[config.mk]
export PLATFORM = asap7
export DESIGN_NAME = ctrl_pipe_stage
export DESIGN_NICKNAME = d
export VERILOG_FILES = /design/src/rtl/ctrl_pkg.sv /design/src/rtl/ctrl_decode.sv /design/src/rtl/ctrl_pipe_stage.sv
export SDC_FILE = /design/constraint.sdc
export NUM_CORES = 1
export LEC_CHECK = 0
export ABC_AREA = 1
export ABC_CLOCK_PERIOD_IN_PS = 300
export BUFFER_PORTS_ARGS = -buffer_cell BUFx2_ASAP7_75t_R
export CAP_MARGIN = 0
export CORE_UTILIZATION = 51
export CORNER = TC
export DETAILED_ROUTE_END_ITERATION = 16
export GPL_TIMING_DRIVEN = 0
export PLACE_DENSITY = 0.82
export REMOVE_ABC_BUFFERS = 1
export SETUP_SLACK_MARGIN = 5.0
export SKIP_CTS_REPAIR_TIMING = 1
export SLEW_MARGIN = 10
export SYNTH_ARGS = -nofsm -noshare
export SYNTH_HDL_FRONTEND = slang
export SYNTH_HIERARCHICAL = 1
export SYNTH_MINIMUM_KEEP_SIZE = 0
export SYNTH_SLANG_ARGS = --single-unit
export TNS_END_PERCENT = 50
[constraint.sdc]
# times in ps, capacitances in fF
create_clock -name clk -period 300 [get_ports clk]
set_clock_uncertainty 20 [all_clocks]
set_input_delay 60 -clock clk [delete_from_list [all_inputs] [get_ports clk]]
set_output_delay 60 -clock clk [all_outputs]
set_load 0.5 [all_outputs]
[src/rtl/ctrl_pkg.sv]
// Shared decode constants, the EX control bundle layout and the FSM state type
// used by the ID->EX control pipeline stage.
package ctrl_pkg;

    localparam logic [6:0] OP_NONE   = 7'b0000000;
    localparam logic [6:0] OP_LOAD   = 7'b0000011;
    localparam logic [6:0] OP_STORE  = 7'b0100011;
    localparam logic [6:0] OP_R      = 7'b0110011;
    localparam logic [6:0] OP_BRANCH = 7'b1100011;
    localparam logic [6:0] OP_IMM    = 7'b0010011;
    localparam logic [6:0] OP_JAL    = 7'b1101111;
    localparam logic [6:0] OP_AUIPC  = 7'b0010111;
    localparam logic [6:0] OP_LUI    = 7'b0110111;
    localparam logic [6:0] OP_JALR   = 7'b1100111;

    localparam logic [6:0] F7_MULDIV = 7'b0000001;

    localparam logic [1:0] ALUOP_ADD    = 2'b00;
    localparam logic [1:0] ALUOP_BRANCH = 2'b01;
    localparam logic [1:0] ALUOP_FUNCT  = 2'b10;
    localparam logic [1:0] ALUOP_MULDIV = 2'b11;

    typedef struct packed {
        logic       reg_write;
        logic [2:0] imm_src;
        logic       alu_src_a;
        logic [1:0] alu_src_b;
        logic       mem_write;
        logic [1:0] result_src;
        logic       branch;
        logic [1:0] alu_op;
        logic       jump;
    } ctrl_bundle_t;

    localparam ctrl_bundle_t BND_LOAD   = 14'b1_000_0_01_0_01_0_00_0;
    localparam ctrl_bundle_t BND_STORE  = 14'b0_001_0_01_1_00_0_00_0;
    localparam ctrl_bundle_t BND_R      = 14'b1_000_0_00_0_00_0_10_0;
    localparam ctrl_bundle_t BND_BRANCH = 14'b0_010_0_00_0_00_1_01_0;
    localparam ctrl_bundle_t BND_IMM    = 14'b1_000_0_01_0_00_0_10_0;
    localparam ctrl_bundle_t BND_JAL    = 14'b1_011_0_00_0_10_0_00_1;
    localparam ctrl_bundle_t BND_AUIPC  = 14'b1_100_1_10_0_00_0_00_0;
    localparam ctrl_bundle_t BND_LUI    = 14'b1_100_1_01_0_00_0_00_0;
    localparam ctrl_bundle_t BND_JALR   = 14'b1_000_0_01_0_10_0_00_1;

    typedef enum logic {
        ST_IDLE,
        ST_BUSY
    } state_e;

endpackage

[src/rtl/ctrl_decode.sv]
// Combinational opcode/funct7 decode into the EX control bundle, flagging
// M-extension ops, their divide/multiply class, bubbles and illegal encodings.
module ctrl_decode
    import ctrl_pkg::*;
#(
    parameter bit EN_MEXT = 1'b1
) (
    input  logic [31:0]  instr_i,
    output ctrl_bundle_t bundle_o,
    output logic         muldiv_o,
    output logic         div_o,
    output logic         illegal_o,
    output logic         nop_o
);

    logic [6:0] op;
    logic [6:0] funct7;
    logic       unused_bits;

    assign op          = instr_i[6:0];
    assign funct7      = instr_i[31:25];
    assign div_o       = instr_i[14];
    assign unused_bits = ^{instr_i[24:15], instr_i[13:7]};

    always_comb begin
        // NOTE: every output gets a default before the case so no path can infer a latch.
        bundle_o  = '0;
        muldiv_o  = 1'b0;
        illegal_o = 1'b0;
        nop_o     = 1'b0;
        case (op)
            OP_LOAD:   bundle_o = BND_LOAD;
            OP_STORE:  bundle_o = BND_STORE;
            OP_BRANCH: bundle_o = BND_BRANCH;
            OP_IMM:    bundle_o = BND_IMM;
            OP_JAL:    bundle_o = BND_JAL;
            OP_AUIPC:  bundle_o = BND_AUIPC;
            OP_LUI:    bundle_o = BND_LUI;
            OP_JALR:   bundle_o = BND_JALR;
            OP_R: begin
                if (funct7 != F7_MULDIV) begin
                    bundle_o = BND_R;
                end else if (EN_MEXT) begin
                    bundle_o        = BND_R;
                    bundle_o.alu_op = ALUOP_MULDIV;
                    muldiv_o        = 1'b1;
                end else begin
                    illegal_o = 1'b1;
                end
            end
            OP_NONE:   nop_o     = 1'b1;
            default:   illegal_o = 1'b1;
        endcase
    end

endmodule

[src/rtl/ctrl_pipe_stage.sv]
// ID->EX control register stage: registers the decoded bundle, holds multi-cycle
// M-ops in BUSY for their latency and produces backpressure to IF/ID.
module ctrl_pipe_stage
    import ctrl_pkg::*;
#(
    parameter bit          EN_MEXT = 1'b1,
    parameter int unsigned MUL_LAT = 2,
    parameter int unsigned DIV_LAT = 8
) (
    input  logic        clk,
    input  logic        reset,
    input  logic [31:0] instr,
    input  logic        in_valid,
    input  logic        stall_ex,
    input  logic        flush,
    output logic        RegWriteE,
    output logic [2:0]  ImmSrcE,
    output logic        ALUSrcAE,
    output logic [1:0]  ALUSrcBE,
    output logic        MemWriteE,
    output logic [1:0]  ResultSrcE,
    output logic        BranchE,
    output logic [1:0]  ALUOpE,
    output logic        JumpE,
    output logic        MulDivE,
    output logic        out_valid,
    output logic        illegal,
    output logic        stall_id
);

    // Sized for the longer of the two latencies so an oversized MUL_LAT cannot truncate.
    localparam int unsigned MAX_LAT = (DIV_LAT > MUL_LAT) ? DIV_LAT : MUL_LAT;
    localparam int unsigned CNT_W   = $clog2(MAX_LAT + 1);
    localparam logic [CNT_W-1:0] MUL_LOAD = CNT_W'(MUL_LAT - 1);
    localparam logic [CNT_W-1:0] DIV_LOAD = CNT_W'(DIV_LAT - 1);
    localparam logic [CNT_W-1:0] CNT_ONE  = CNT_W'(1);

    ctrl_bundle_t     dec_bundle;
    logic             dec_muldiv;
    logic             dec_div;
    logic             dec_illegal;
    logic             dec_nop;
    logic [CNT_W-1:0] lat_load;

    state_e           state_q;
    logic [CNT_W-1:0] cnt_q;
    ctrl_bundle_t     bundle_q;
    ctrl_bundle_t     pend_q;
    logic             muldiv_q;
    logic             valid_q;
    logic             illegal_q;

    ctrl_decode #(.EN_MEXT(EN_MEXT)) u_decode (
        .instr_i   (instr),
        .bundle_o  (dec_bundle),
        .muldiv_o  (dec_muldiv),
        .div_o     (dec_div),
        .illegal_o (dec_illegal),
        .nop_o     (dec_nop)
    );

    assign lat_load = dec_div ? DIV_LOAD : MUL_LOAD;
    assign stall_id = (state_q == ST_BUSY) | stall_ex;

    // NOTE: all state below is updated with non-blocking assignments so every register samples pre-edge values.
    always_ff @(posedge clk) begin
        if (reset) begin
            state_q   <= ST_IDLE;
            cnt_q     <= '0;
            bundle_q  <= '0;
            pend_q    <= '0;
            muldiv_q  <= 1'b0;
            valid_q   <= 1'b0;
            illegal_q <= 1'b0;
        end else if (flush) begin
            state_q   <= ST_IDLE;
            cnt_q     <= '0;
            bundle_q  <= '0;
            muldiv_q  <= 1'b0;
            valid_q   <= 1'b0;
            illegal_q <= 1'b0;
        end else begin
            case (state_q)
                ST_IDLE: begin
                    if (stall_ex) begin
                        illegal_q <= 1'b0;
                    end else begin
                        bundle_q  <= '0;
                        muldiv_q  <= 1'b0;
                        valid_q   <= 1'b0;
                        illegal_q <= 1'b0;
                        if (in_valid) begin
                            if (dec_illegal) begin
                                illegal_q <= 1'b1;
                            end else if (dec_muldiv && (lat_load != '0)) begin
                                state_q <= ST_BUSY;
                                cnt_q   <= lat_load;
                                pend_q  <= dec_bundle;
                            end else if (!dec_nop) begin
                                bundle_q <= dec_bundle;
                                muldiv_q <= dec_muldiv;
                                valid_q  <= 1'b1;
                            end
                        end
                    end
                end
                ST_BUSY: begin
                    // Issue on the cycle the count reaches zero; a stall parks the counter at zero.
                    if ((cnt_q <= CNT_ONE) && !stall_ex) begin
                        state_q  <= ST_IDLE;
                        cnt_q    <= '0;
                        bundle_q <= pend_q;
                        muldiv_q <= 1'b1;
                        valid_q  <= 1'b1;
                    end else if (cnt_q != '0) begin
                        cnt_q <= cnt_q - CNT_ONE;
                    end
                end
                default: state_q <= ST_IDLE;
            endcase
        end
    end

    assign RegWriteE  = bundle_q.reg_write;
    assign ImmSrcE    = bundle_q.imm_src;
    assign ALUSrcAE   = bundle_q.alu_src_a;
    assign ALUSrcBE   = bundle_q.alu_src_b;
    assign MemWriteE  = bundle_q.mem_write;
    assign ResultSrcE = bundle_q.result_src;
    assign BranchE    = bundle_q.branch;
    assign ALUOpE     = bundle_q.alu_op;
    assign JumpE      = bundle_q.jump;
    assign MulDivE    = muldiv_q;
    assign out_valid  = valid_q;
    assign illegal    = illegal_q;

endmodule

==> results of run 1 <==
-- state kept, by name, summed over array words and instances, names as in the netlist --
name        flops
MemWriteE       1
ALUSrcAE        1
cnt_q           4
ResultSrcE      2
illegal         1
state_q         1
ALUOpE          2
JumpE           1
MulDivE         1
out_valid       1
ALUSrcBE        2
ImmSrcE         3
pend_q         14
BranchE         1
RegWriteE       1
-- area by class of cell --
type	instances	area, um^2
multi-input combinational	189	22.63
tap	60	1.750
fill	324	24.09
clock buffer	7	0.6415
clock inverter	1	0.07290
inverter	39	2.085
timing repair buffer	67	6.007
sequential	36	10.53
-- worst paths after layout --
kind                                             from                         end  depth (start not counted)
worst max-delay path                         instr[5]      pend_q[2]$_SDFFE_PP0P_                         13
worst min-delay path                         in_valid        illegal$_SDFFE_PP0N_                          3
worst max register to register     state_q$_SDFF_PP0_  ResultSrcE[0]$_SDFFE_PP0P_                          5
worst min register to register  cnt_q[0]$_SDFFE_PP0P_       cnt_q[0]$_SDFFE_PP0P_                          1
-- cell usage in the layout, fill, tap and decap left out, types with 12 or more instances in the layout --
| cell | instances |
|---|---|
| INVx2 | 18 |
| BUFx2 | 36 |
| NOR2x2 | 16 |
| OAI21x1 | 39 |
| INVx1 | 18 |
| BUFx3 | 25 |
| NAND3x1 | 16 |
| DFFHQNx1 | 35 |
| AND2x2 | 12 |
| NOR2x1 | 23 |
| AOI21x1 | 16 |
| NAND2x1 | 13 |
| OA21x2 | 16 |
-- power by group through the flow --
| stage | Sequential (mW) | Combinational [mW] | Clock (mW) |
|---|---|---|---|
| CTS | 0.143 | 0.0444 | 0.0851 |
| global placement | 0.150 | 0.0440 | 0 |
| floorplan | 0.150 | 0.0319 | 0 |
| detailed placement | 0.150 | 0.0444 | 0 |
| global route | 0.143 | 0.0533 | 0.0890 |
| finish | 0.143 | 0.0510 | 0.0852 |
-- worst min-delay path: stages --
cell and delay [ps]:
BUFx2 19, AO32x1 23, AND2x2 18
-- kinds of logic (layout without fill, tap and decap cells) --
family	Yosys count	after routing	synth area share, %
xor+xnor	2	2	0.8850
compound gates	78	78	24.22
buf+inv	57	114	11.06
flops	36	36	28.96
simple gates	108	109	34.88
-- metal layers --
metal | part of all wire [%] | wire (um)
M7 | 0 | 0
M4 | 7.5 | 49
M6 | 0 | 0
M5 | 3.2 | 21
M2 | 36 | 234
M3 | 53 | 345
-- stage by stage --
step                      worst slack (ps)  power [mW]  std cells
after global routing                -5.349      0.2858        399
after CTS                           -73.55      0.2730        368
final                               0.6060      0.2797        399
after detailed placement            -127.7      0.1943        360
after floorplan                     -79.61      0.1818        263
after global placement              -126.3      0.1939        360
==> results.md, run 1 <==
Status:
- The run finished with clean final reports.

Placed design:
- The placed wire-length estimate after detailed placement is 400.8 um.
- Routability-driven placement finished with a final weighted congestion of 0.4980.
- During placement, the flow inserted port buffers numbering 37.
- Once placement finished, the instance area stood at 38.70 um^2.

Timing:
- In the finished design, the share of the clock period the worst path needs comes to 99.80%.
- The setup violation total in the final timing report is 0.
- The worst hold margin is 28.74 ps.
- The setup TNS is 0 ps.
- Setup repair after global routing could not meet its margin everywhere.
- The worst max-slew margin expressed relative to the limit is 24.20%.
- The measured slew at the worst slew-check pin is 242.6 ps.
- The final count of hold timing violations is 0.
- The final number of max-transition violations is 0.
- The minimum clock period is 299.4 ps.
- Based on the critical path, the design can be clocked at up to 3340 MHz.

Global route:
- The via count of the first global-routing pass is 2,273.
- The global-route congestion overflow total is 0.
- The routing usage on M3 is 12.90%.
- The most used routing layer in global routing is M2.
- Global routing used 6.347% of the available tracks across all layers.
- Entering global routing, the biggest net connects 32 pins.
- The wire length of the first global-routing pass is 936 um.
- Global routing used 2.180% of the available M4 tracks.
- For this run, global-route usage on M2 was measured as 13.31%.

Floorplanning:
- The I/O pin count is 55.
- From bottom edge to top edge, the die measures 10.43 um.
- The total die area is 108.8 um^2.
- The overall die width is 10.43 um.
- The starting utilization of the core area is 53.46%.
- The floorplan row count is 30.
- The core region area is 67.80 um^2.

Pwr:
- The part of the power in registers is 51.3%.
- Per report_power, the clock group accounts for 30.5% of the total.
- The net switching power of the design is 80.31 uW.
- The power density normalized to cell area is 6398 nW/um^2.
- Of the total power, the share spent switching nets is 28.72%.
- The power share of the combinational group is 18.2%.
- The largest vdd supply drop is 2034 uV.
- The internal portion of the total power is 199.3 uW.
- The static leakage is 42.55 nW.

Yosys:
- In the post-synthesis netlist, the biggest area contributors are DFFHQNx1, OAI21x1, NAND3x1, NOR2x1, NOR2x2.
- In this run, synthesis produced a sequential element count of 36.
- The commonest cells after synthesis are OAI21x1, DFFHQNx1, NOR2x1, INVx1.
- The area share of the leading cell type in the synthesized netlist is 28.96%.
- The post-synth design cell area is 36.25 um^2.
- The dominant cell by count in the synthesized netlist is OAI21x1.
- The most area-hungry cell type in the Yosys netlist is DFFHQNx1.
- The gate count of the mapped netlist is 281.
- Summing the sequential cell areas from Yosys gives 28.96% of the chip area.
- The share of synthesized registers carrying an async set or reset is 0%.
- The number of unique standard cell types used by synthesis is 31.
- A synthesized cell averages 0.1290 um^2.
- The Yosys step of the flow raised 33 warnings.
- The most used flip-flop cell after synthesis is DFFHQNx1.

Critical path:
- For the worst setup path, the data required time is 318 ps.
- The minimum setup slack among reg-to-reg paths is 7 ps.
- The largest fanout on the critical path is 6.
- The worst setup path is launched from a primary input.
- The worst setup path is of the in -> reg kind.
- The library cell contributing the largest single delay on the critical path is NAND3x2.
- On the worst path, the slowest cell contributes a delay of 28 ps.
- The critical path endpoint category is a flip-flop.
- Among the stages of the critical path, the cell type that occurs most often is NAND2x2.
- The kind of cell with the highest combined delay on the critical path is simple AND/OR/NAND/NOR gates.
- The count of buffer and inverter cells on the critical path is 3.
- For the worst setup path, the data arrival time is 317 ps.
- The signal on the critical path passes through BUFx4f, NAND2x2, NOR2x2, NAND2x2, NAND3x1, NOR3x1, INVx2, NAND2x2, NOR2x2, NAND3x2, BUFx6f, OAI21x1, NOR2x1.

Drt:
- The residual antenna-violating net count after detailed routing is 0.
- The number of remaining DRC errors is 0.
- After detailed routing, the number of vias per cell comes to 6.088.
- The DRC marker count from the first detailed-route iteration is 25.
- The via total after detailed routing is 2,429.
- The wire length reported by the detailed router is 650 um.
- The number of search-and-repair iterations in the first detailed-routing pass is 3.
- The final routed wire length divided by cell count is 1.629 um.

Final layout:
- The relative area change from synthesis to final layout is 20.59%.
- The final antenna diode count is 0.
- Measured on the finished design, the core utilization comes to 64.47%.
- The final instance area is 43.71 um^2.
- The post-layout net count is 375.
- The proportion of layout cells with a drive suffix above 1 is 49.26%.

CTS:
- Clock tree synthesis found a total of 36 sinks.
- The clock root buffer is BUFx2.
- The clock-pin slew on the worst setup and hold paths is 32 ps.
- The latest clock arrival within the worst-skew pair is 53 ps.
- The number of CTS-inserted buffers is 5.
- The clock tree from TritonCTS is done.
- The longest clock path from root to sink contains 2 buffers.
- The H-tree generated during clock tree synthesis spans 2 levels.

Run:
- The max-cap check violation count is 0.

Min path:
- In this run the worst hold path is classified as in -> reg.
No activity file was read; power rests on OpenSTA's default activity.
==> run 2: changes to the inputs <==
==> constraint.sdc (replaced) <==
# times in ps, capacitances in fF
create_clock -name clk -period 300 [get_ports clk]
set_clock_uncertainty 20 [all_clocks]
set_input_delay 60 -clock clk [delete_from_list [all_inputs] [get_ports clk]]
set_output_delay 60 -clock clk [all_outputs]
set_load 1 [all_outputs]
==> run 2 against run 1 <==
  * Worst hold slack worse by 4.3 ps
  * Via count rose by 0.95%
  * Critical path depth unchanged
  * Clock power hardly changed
  * Final area rose by 0.13%
  * Maximum frequency rose by 0.19%
  * Total power rose by 0.32%
  * Sequential share of layout area barely moved
  * Worst setup slack better by 0.58 ps
  * Final cell count stayed put
  * Combinational power is 1% higher
==> results.md, run 2 (synthesis results as in run 1) <==
Status:
- The run finished with clean final reports.

Final layout:
- The number of flip-flops in the largest register is 14.
- Relative to the synthesized area, the layout overhead comes to 20.76%.
- The library cell used most frequently in the layout, excluding fill and tap cells, is OAI21x1.
- The proportion of layout cells with a drive suffix above 1 is 49.26%.
- In the layout the commonest cells are OAI21x1, BUFx2, DFFHQNx1, BUFx3, NOR2x1.
- The final antenna diode count is 0.
- The finished layout holds 399 standard cells, fillers aside.
- At the end of the flow, the number of nets in the layout was 375.
- With fillers left out, the area of the finished cells amounts to 43.77 um^2.
- The register with the most flip-flops in the final layout is pend_q.
- Counting the fill cells in the layout gives 324.

CTS:
- TritonCTS built the clock tree.
- The clock sink total is 36.
- The number of CTS-inserted buffers is 5.
- The cell sitting at the root of the clock tree is a BUFx2.
- The H-tree level count is 2.
- The clock passes through at most 2 buffers.
- Clock-pin slew was measured on the worst setup and hold paths at 33 ps.
- The latest clock arrival within the worst-skew pair is 53 ps.

Timing:
- Based on the critical path, the design can be clocked at up to 3347 MHz.
- The final number of max-transition violations is 0.
- The worst max-slew margin expressed relative to the limit is 23.88%.
- On the final layout, the worst hold slack is 24.39 ps.
- In the finished design, the share of the clock period the worst path needs comes to 99.61%.
- Subtracting the final worst setup slack from the clock period gives 298.8 ps.
- For the pin with the worst max-slew slack, the measured transition is 243.6 ps.
- Setup violations remaining at the end of the flow were counted as 0.
- The final count of hold timing violations is 0.
- After layout, the worst setup slack is 1.184 ps.
- The setup TNS is 0 ps.
- Setup repair after global routing could not meet its margin everywhere.

Critical path:
- The critical path launch point type is a primary input.
- STA classifies the critical path endpoint as a flip-flop.
- The depth of the worst register-to-register path is 5.
- For this design, the slowest cell found on the critical path is NAND3x2.
- The kind of cell with the highest combined delay on the critical path is simple AND/OR/NAND/NOR gates.
- The arrival time reported for the critical path endpoint is 317 ps.
- The kind of critical path is in -> reg.
- The signal on the critical path passes through BUFx4f, NAND2x2, NOR2x2, NAND2x2, NAND3x1, NOR3x1, INVx2, NAND2x2, NOR2x2, NAND3x2, BUFx6f, OAI21x1, NOR2x1.
- Data on the critical path is required at its endpoint by 318 ps.
- In this run the register-to-register setup slack is 6 ps.
- The critical path contains buffers and inverters numbering 3 combined.
- The startpoint identified for the worst register-to-register timing path is state_q$_SDFF_PP0_.
- The cell repeated most along the worst path is NAND2x2.
- The critical path's largest stage delay is 28 ps.
- The reg-to-reg critical path endpoint is ResultSrcE[0]$_SDFFE_PP0P_.
- Of all nets on the critical path, the largest fanout is 6.

Min path:
- The type of the worst min-delay path is in -> reg.
- The cell count of the worst hold path is 4.
- The worst-case hold path end point is pend_q[4]$_SDFFE_PP0P_.
- In this run the most critical hold path is launched from instr[5].

Placed design:
- The placed instances occupy a cell area of 38.70 um^2.
- The pre-CTS setup slack is -127.7 ps.
- The HPWL after detailed placement is 400.8 um.
- Buffers placed on the I/O ports in this run total 37.
- The total placed cells including tap cells is 360.
- The final weighted congestion in routability-driven placement is 0.4980.

Global route:
- Entering global routing, the biggest net connects 32 pins.
- The via count of the first global-routing pass is 2,273.
- The total overflow left after global routing is 0.
- The global-route usage over all layers is 6.347%.
- The first global-routing pass estimated 936 um of wire.

Drt:
- Summed over all layers, the routed wires come to 652 um.
- The final routed wire length divided by cell count is 1.634 um.
- Dividing the detail-routed via count by the number of cells gives 6.145.
- Once detail routing completed, the nets flagged for antenna violations numbered 0.
- The DRC marker count from the first detailed-route iteration is 18.
- The number of remaining DRC errors is 0.
- The first detailed-routing pass took 2 iterations.
- The final route contains 2,452 vias.

Floorplanning:
- The initialized floorplan defines 30 standard-cell rows.
- The die covers 108.8 um^2.
- For this configuration, the core starts out at a cell density of 53.46%.
- The core region area is 67.80 um^2.
- The overall die width is 10.43 um.
- The I/O pin count is 55.
- The floorplan step set the die height to 10.43 um.

Pwr:
- The clock network power share is 30.4%.
- Across the VDD grid, the largest voltage drop is 2049 uV.
- The net switching power of the design is 80.89 uW.
- The internal power of the cells totals 199.6 uW.
- The power density normalized to cell area is 6410 nW/um^2.
- Combinational logic burns 18.4% of the power.
- Of the total power, the share spent switching nets is 28.83%.
- The part of the power in registers is 51.1%.
- The static leakage is 42.68 nW.

Run:
- Across the run, the number of max-cap violations was 0.
[run 2: worst max-delay path by stage]
stage                             startpoint                endpoint  slack (ps)  cells after the start
after CTS                 state_q$_SDFF_PP0_                stall_id         -75                      4
after global routing                instr[3]  pend_q[2]$_SDFFE_PP0P_          -4                     14
after floorplan           state_q$_SDFF_PP0_  out_valid$_SDFFE_PP0P_         -80                      5
final                               instr[6]  pend_q[2]$_SDFFE_PP0P_           1                     13
after global placement              instr[4]  out_valid$_SDFFE_PP0P_        -126                     10
after detailed placement            instr[4]  out_valid$_SDFFE_PP0P_        -128                     10
[run 2: area by class of cell]
cell class                 count  area, um^2  area share [%]
clock buffer                   7      0.6415           1.466
clock inverter                 1     0.07290          0.1666
sequential                    36       10.53           24.05
tap                           60       1.750           3.997
multi-input combinational    189       22.63           51.70
timing repair buffer          67       6.065           13.86
inverter                      39       2.085           4.763
[run 2: worst min-delay path: stages]
cell and delay (ps):
BUFx6f 15, NOR2x1 16, OAI21x1 14, NOR2x1 9
[run 2: metal layers]
layer  GRT usage [%]  vias up  wire length (um)
M2             13.31     1311               237
M5             2.460        0                20
M1                 -     1006                 -
M3             12.90      113               345
M7                 0        -                 0
M6                 0        0                 0
M4             2.180       22                48
[run 2: power groups by stage]
stage / combinational (mW) / sequential [mW] / clock (mW)
after detailed placement: 0.0448 / 0.150 / 0
after floorplan: 0.0323 / 0.150 / 0
after global placement: 0.0444 / 0.150 / 0
after global routing: 0.0540 / 0.143 / 0.0890
final: 0.0517 / 0.143 / 0.0854
after CTS: 0.0448 / 0.143 / 0.0851
[run 2: through the flow]
step / utilization [%] / total power [mW]
2_1_floorplan: - / 0.1822
3_3_place_gp: 57.05 / 0.1943
3_5_place_dp: 57.08 / 0.1947
4_1_cts: 58.13 / 0.2734
5_1_grt: 64.56 / 0.2865
6_report: 64.56 / 0.2806
==> run 3: changes to the inputs <==
--- a/config.mk
+++ b/config.mk
@@ -7,13 +7,13 @@
 export LEC_CHECK = 0
 export ABC_AREA = 1
 export ABC_CLOCK_PERIOD_IN_PS = 300
-export BUFFER_PORTS_ARGS = -buffer_cell BUFx2_ASAP7_75t_R
 export CAP_MARGIN = 0
-export CORE_UTILIZATION = 51
+export CORE_UTILIZATION = 52
 export CORNER = TC
 export DETAILED_ROUTE_END_ITERATION = 16
+export DONT_BUFFER_PORTS = 1
 export GPL_TIMING_DRIVEN = 0
-export PLACE_DENSITY = 0.82
+export PLACE_DENSITY = 0.76
 export REMOVE_ABC_BUFFERS = 1
 export SETUP_SLACK_MARGIN = 5.0
 export SKIP_CTS_REPAIR_TIMING = 1
==> run 3 against run 2 <==
  * Worst setup slack improved by 5.3 ps
  * Maximum frequency up 1.8%
  * Worst hold slack got worse by 18 ps
  * Highest routed layer unchanged
==> results.md, run 3 (synthesis results as in run 1) <==
Floorplanning:
- The overall die width is 10.35 um.
- The I/O pin count is 55.
- The initial utilization of the core area, before any placement, comes to 53.81%.
- The floorplan step defined a die boundary enclosing 107.1 um^2.
- The overall die height is 10.35 um.
- The floorplan row count is 30.
- The core region area is 67.36 um^2.

Final layout:
- The proportion of layout cells with a drive suffix above 1 is 36.62%.
- The final antenna diode count is 0.
- The relative area change from synthesis to final layout is 6.194%.
- In the layout the commonest cells are OAI21x1, DFFHQNx1, NOR2x1, INVx1, NAND3x1.
- The number of fillers in the final layout is 347.
- The multi-input logic area is 22.56 um^2.
- The most common cell after layout, fill and taps aside is OAI21x1.
- The largest register by flop count is pend_q.
- After the flow finishes, the layout carries non-filler instances totaling 344.
- The net count of the finished layout is 320.
- The sequential cells in the finished layout cover a total of 10.53 um^2.
- The number of flip-flops in the largest register is 14.

Drt:
- The first detailed-routing pass took 2 iterations.
- Detailed routing inserted a total of 2,186 vias.
- The residual antenna-violating net count after detailed routing is 0.
- After detailed routing, the average wire length per cell comes to 1.721 um.
- In the final routing, the length of wire on M2 measures 228 um.
- The routed design uses 275 um of M3 wire.
- The via density per instance is 6.355.
- The routed design has 592 um of wire.
- The routed design uses 54 um of M4 wire.
- After detailed routing, no signal wire sits above M5.
- The number of remaining DRC errors is 0.
- The DRC marker count from the first detailed-route iteration is 14.

Critical path:
- The critical path launch point type is a primary input.
- The reg-to-reg critical path endpoint is MemWriteE$_SDFFE_PP0P_.
- The number of cells on the worst reg-to-reg path is 5.
- The critical path endpoint category is a flip-flop.
- Data on the critical path is required at its endpoint by 317 ps.
- The launch point of the worst reg-to-reg path is state_q$_SDFF_PP0_.
- The arrival time reported for the critical path endpoint is 311 ps.
- In this run the worst path has a maximum fanout of 5.
- The kind of critical path is in -> reg.
- Setup slack on the worst reg-to-reg path comes out at 29 ps.

CTS:
- The H-tree was split into 2 levels.
- In this run the deepest clock path goes through 2 buffers.
- The clock sink total is 36.
- The clock tree from TritonCTS is done.
- After clock tree synthesis, the clock-pin slew on the worst setup and hold paths is 34 ps.
- In this run the clock root is driven by a BUFx2.
- The number of CTS-inserted buffers is 5.
- The later pin in the worst-skew pair is clocked with a latency of 51 ps.

Timing:
- The post-route clock period utilization is 97.83%.
- The minimum clock period is 293.5 ps.
- For this run, the top clock speed supported by timing is 3407 MHz.
- The final number of max-transition violations came to 0.
- The final count of hold timing violations is 0.
- Setup repair after global routing could not meet its margin everywhere.
- The worst max-slew margin expressed relative to the limit is 23.75%.
- For the pin with the worst max-slew slack, the measured transition is 244.0 ps.
- The setup violation total in the final timing report is 0.

Placed design:
- The total placed cells including tap cells is 323.
- The congestion estimate from routability-driven global placement came to 0.4974.
- The placed wire-length estimate after detailed placement is 379.8 um.
- During placement, the flow inserted port buffers numbering 0.

Status:
- The run finished with clean final reports.

Pwr:
- The analysis attributes to cell leakage a power of 33.57 nW.
- Total power for the finished layout comes to 257.1 uW.
- Across the VDD grid, the largest voltage drop is 2073 uV.
- The power density normalized to cell area is 6678 nW/um^2.

Global route:
- The maximum number of pins on one net before global-route repair is 32.
- The wire length of the first global-routing pass is 903 um.
- The via count of the first global-routing pass is 2,046.
- Summed over all layers, the global routing overflow is 0.
- The global-route usage over all layers is 6.327%.

Min path:
- The type of the worst min-delay path is in -> reg.
- The cell count of the worst hold path is 3.
- The startpoint of the worst hold path is instr[5].
- The worst-case hold path end point is pend_q[4]$_SDFFE_PP0P_.

Run:
- The tool flagged a number of max-cap violations equal to 0.
==> run 3: metrics by stage <==
step / area (um^2) / utilization, % / hold slack [ps] / setup TNS [ps] / setup WS (ps)
2_1_floorplan: 34.23 / - / 43.65 / -2195 / -79.61
3_3_place_gp: 35.98 / 53.42 / 46.07 / -3551 / -121.3
5_1_grt: 38.49 / 57.14 / 2.969 / -5.151 / -1.971
3_5_place_dp: 36.00 / 53.44 / 46.95 / -2435 / -96.92
6_report: 38.49 / 57.14 / 5.974 / 0 / 6.497
4_1_cts: 36.63 / 54.37 / 4.476 / -1629 / -60.70
==> run 3: cell type report <==
class / instances / area share [%]
Clock buffer: 8 / 1.629
Inverter: 39 / 5.227
Multi-Input combinational cell: 191 / 58.60
Sequential cell: 36 / 27.35
Tap cell: 60 / 4.545
Timing Repair Buffer: 10 / 2.652
==> run 3: where the power goes <==
part | switching [mW] | total, mW | internal, mW | leakage [nW]
Sequential | 0.000662 | 0.144 | 0.143 | 8.02
Clock | 0.0466 | 0.0761 | 0.0295 | 0.614
Combinational | 0.0244 | 0.0374 | 0.0130 | 24.9
==> run 3: critical path: stages <==
cell and delay, ps:
AND2x4 19, NAND2x2 24, INVx4 12, NAND2x2 19, NAND2x2 13, NOR3x1 23
INVx2 14, NAND2x2 16, NOR2x2 22, NAND3x2 29, BUFx4f 26, OAI21x1 12
NOR2x1 15
==> run 3: how the worst max path moves through the flow <==
| stage | from | to | slack, ps |
|---|---|---|---|
| after floorplan | state_q$_SDFF_PP0_ | out_valid$_SDFFE_PP0P_ | -80 |
| after global placement | state_q$_SDFF_PP0_ | out_valid$_SDFFE_PP0P_ | -121 |
| after detailed placement | instr[4] | out_valid$_SDFFE_PP0P_ | -97 |
| after CTS | state_q$_SDFF_PP0_ | ImmSrcE[0]$_SDFFE_PP0P_ | -61 |
| after global routing | instr[4] | pend_q[1]$_SDFFE_PP0P_ | -2 |
| final | instr[0] | pend_q[4]$_SDFFE_PP0P_ | 6 |
==> run 3: routing by layer <==
layer,vias up,GRT usage (%)
M7,-,0
M6,0,0
M5,0,2.901
M4,23,2.454
M3,106,11.99
M2,1157,13.68
M1,900,-
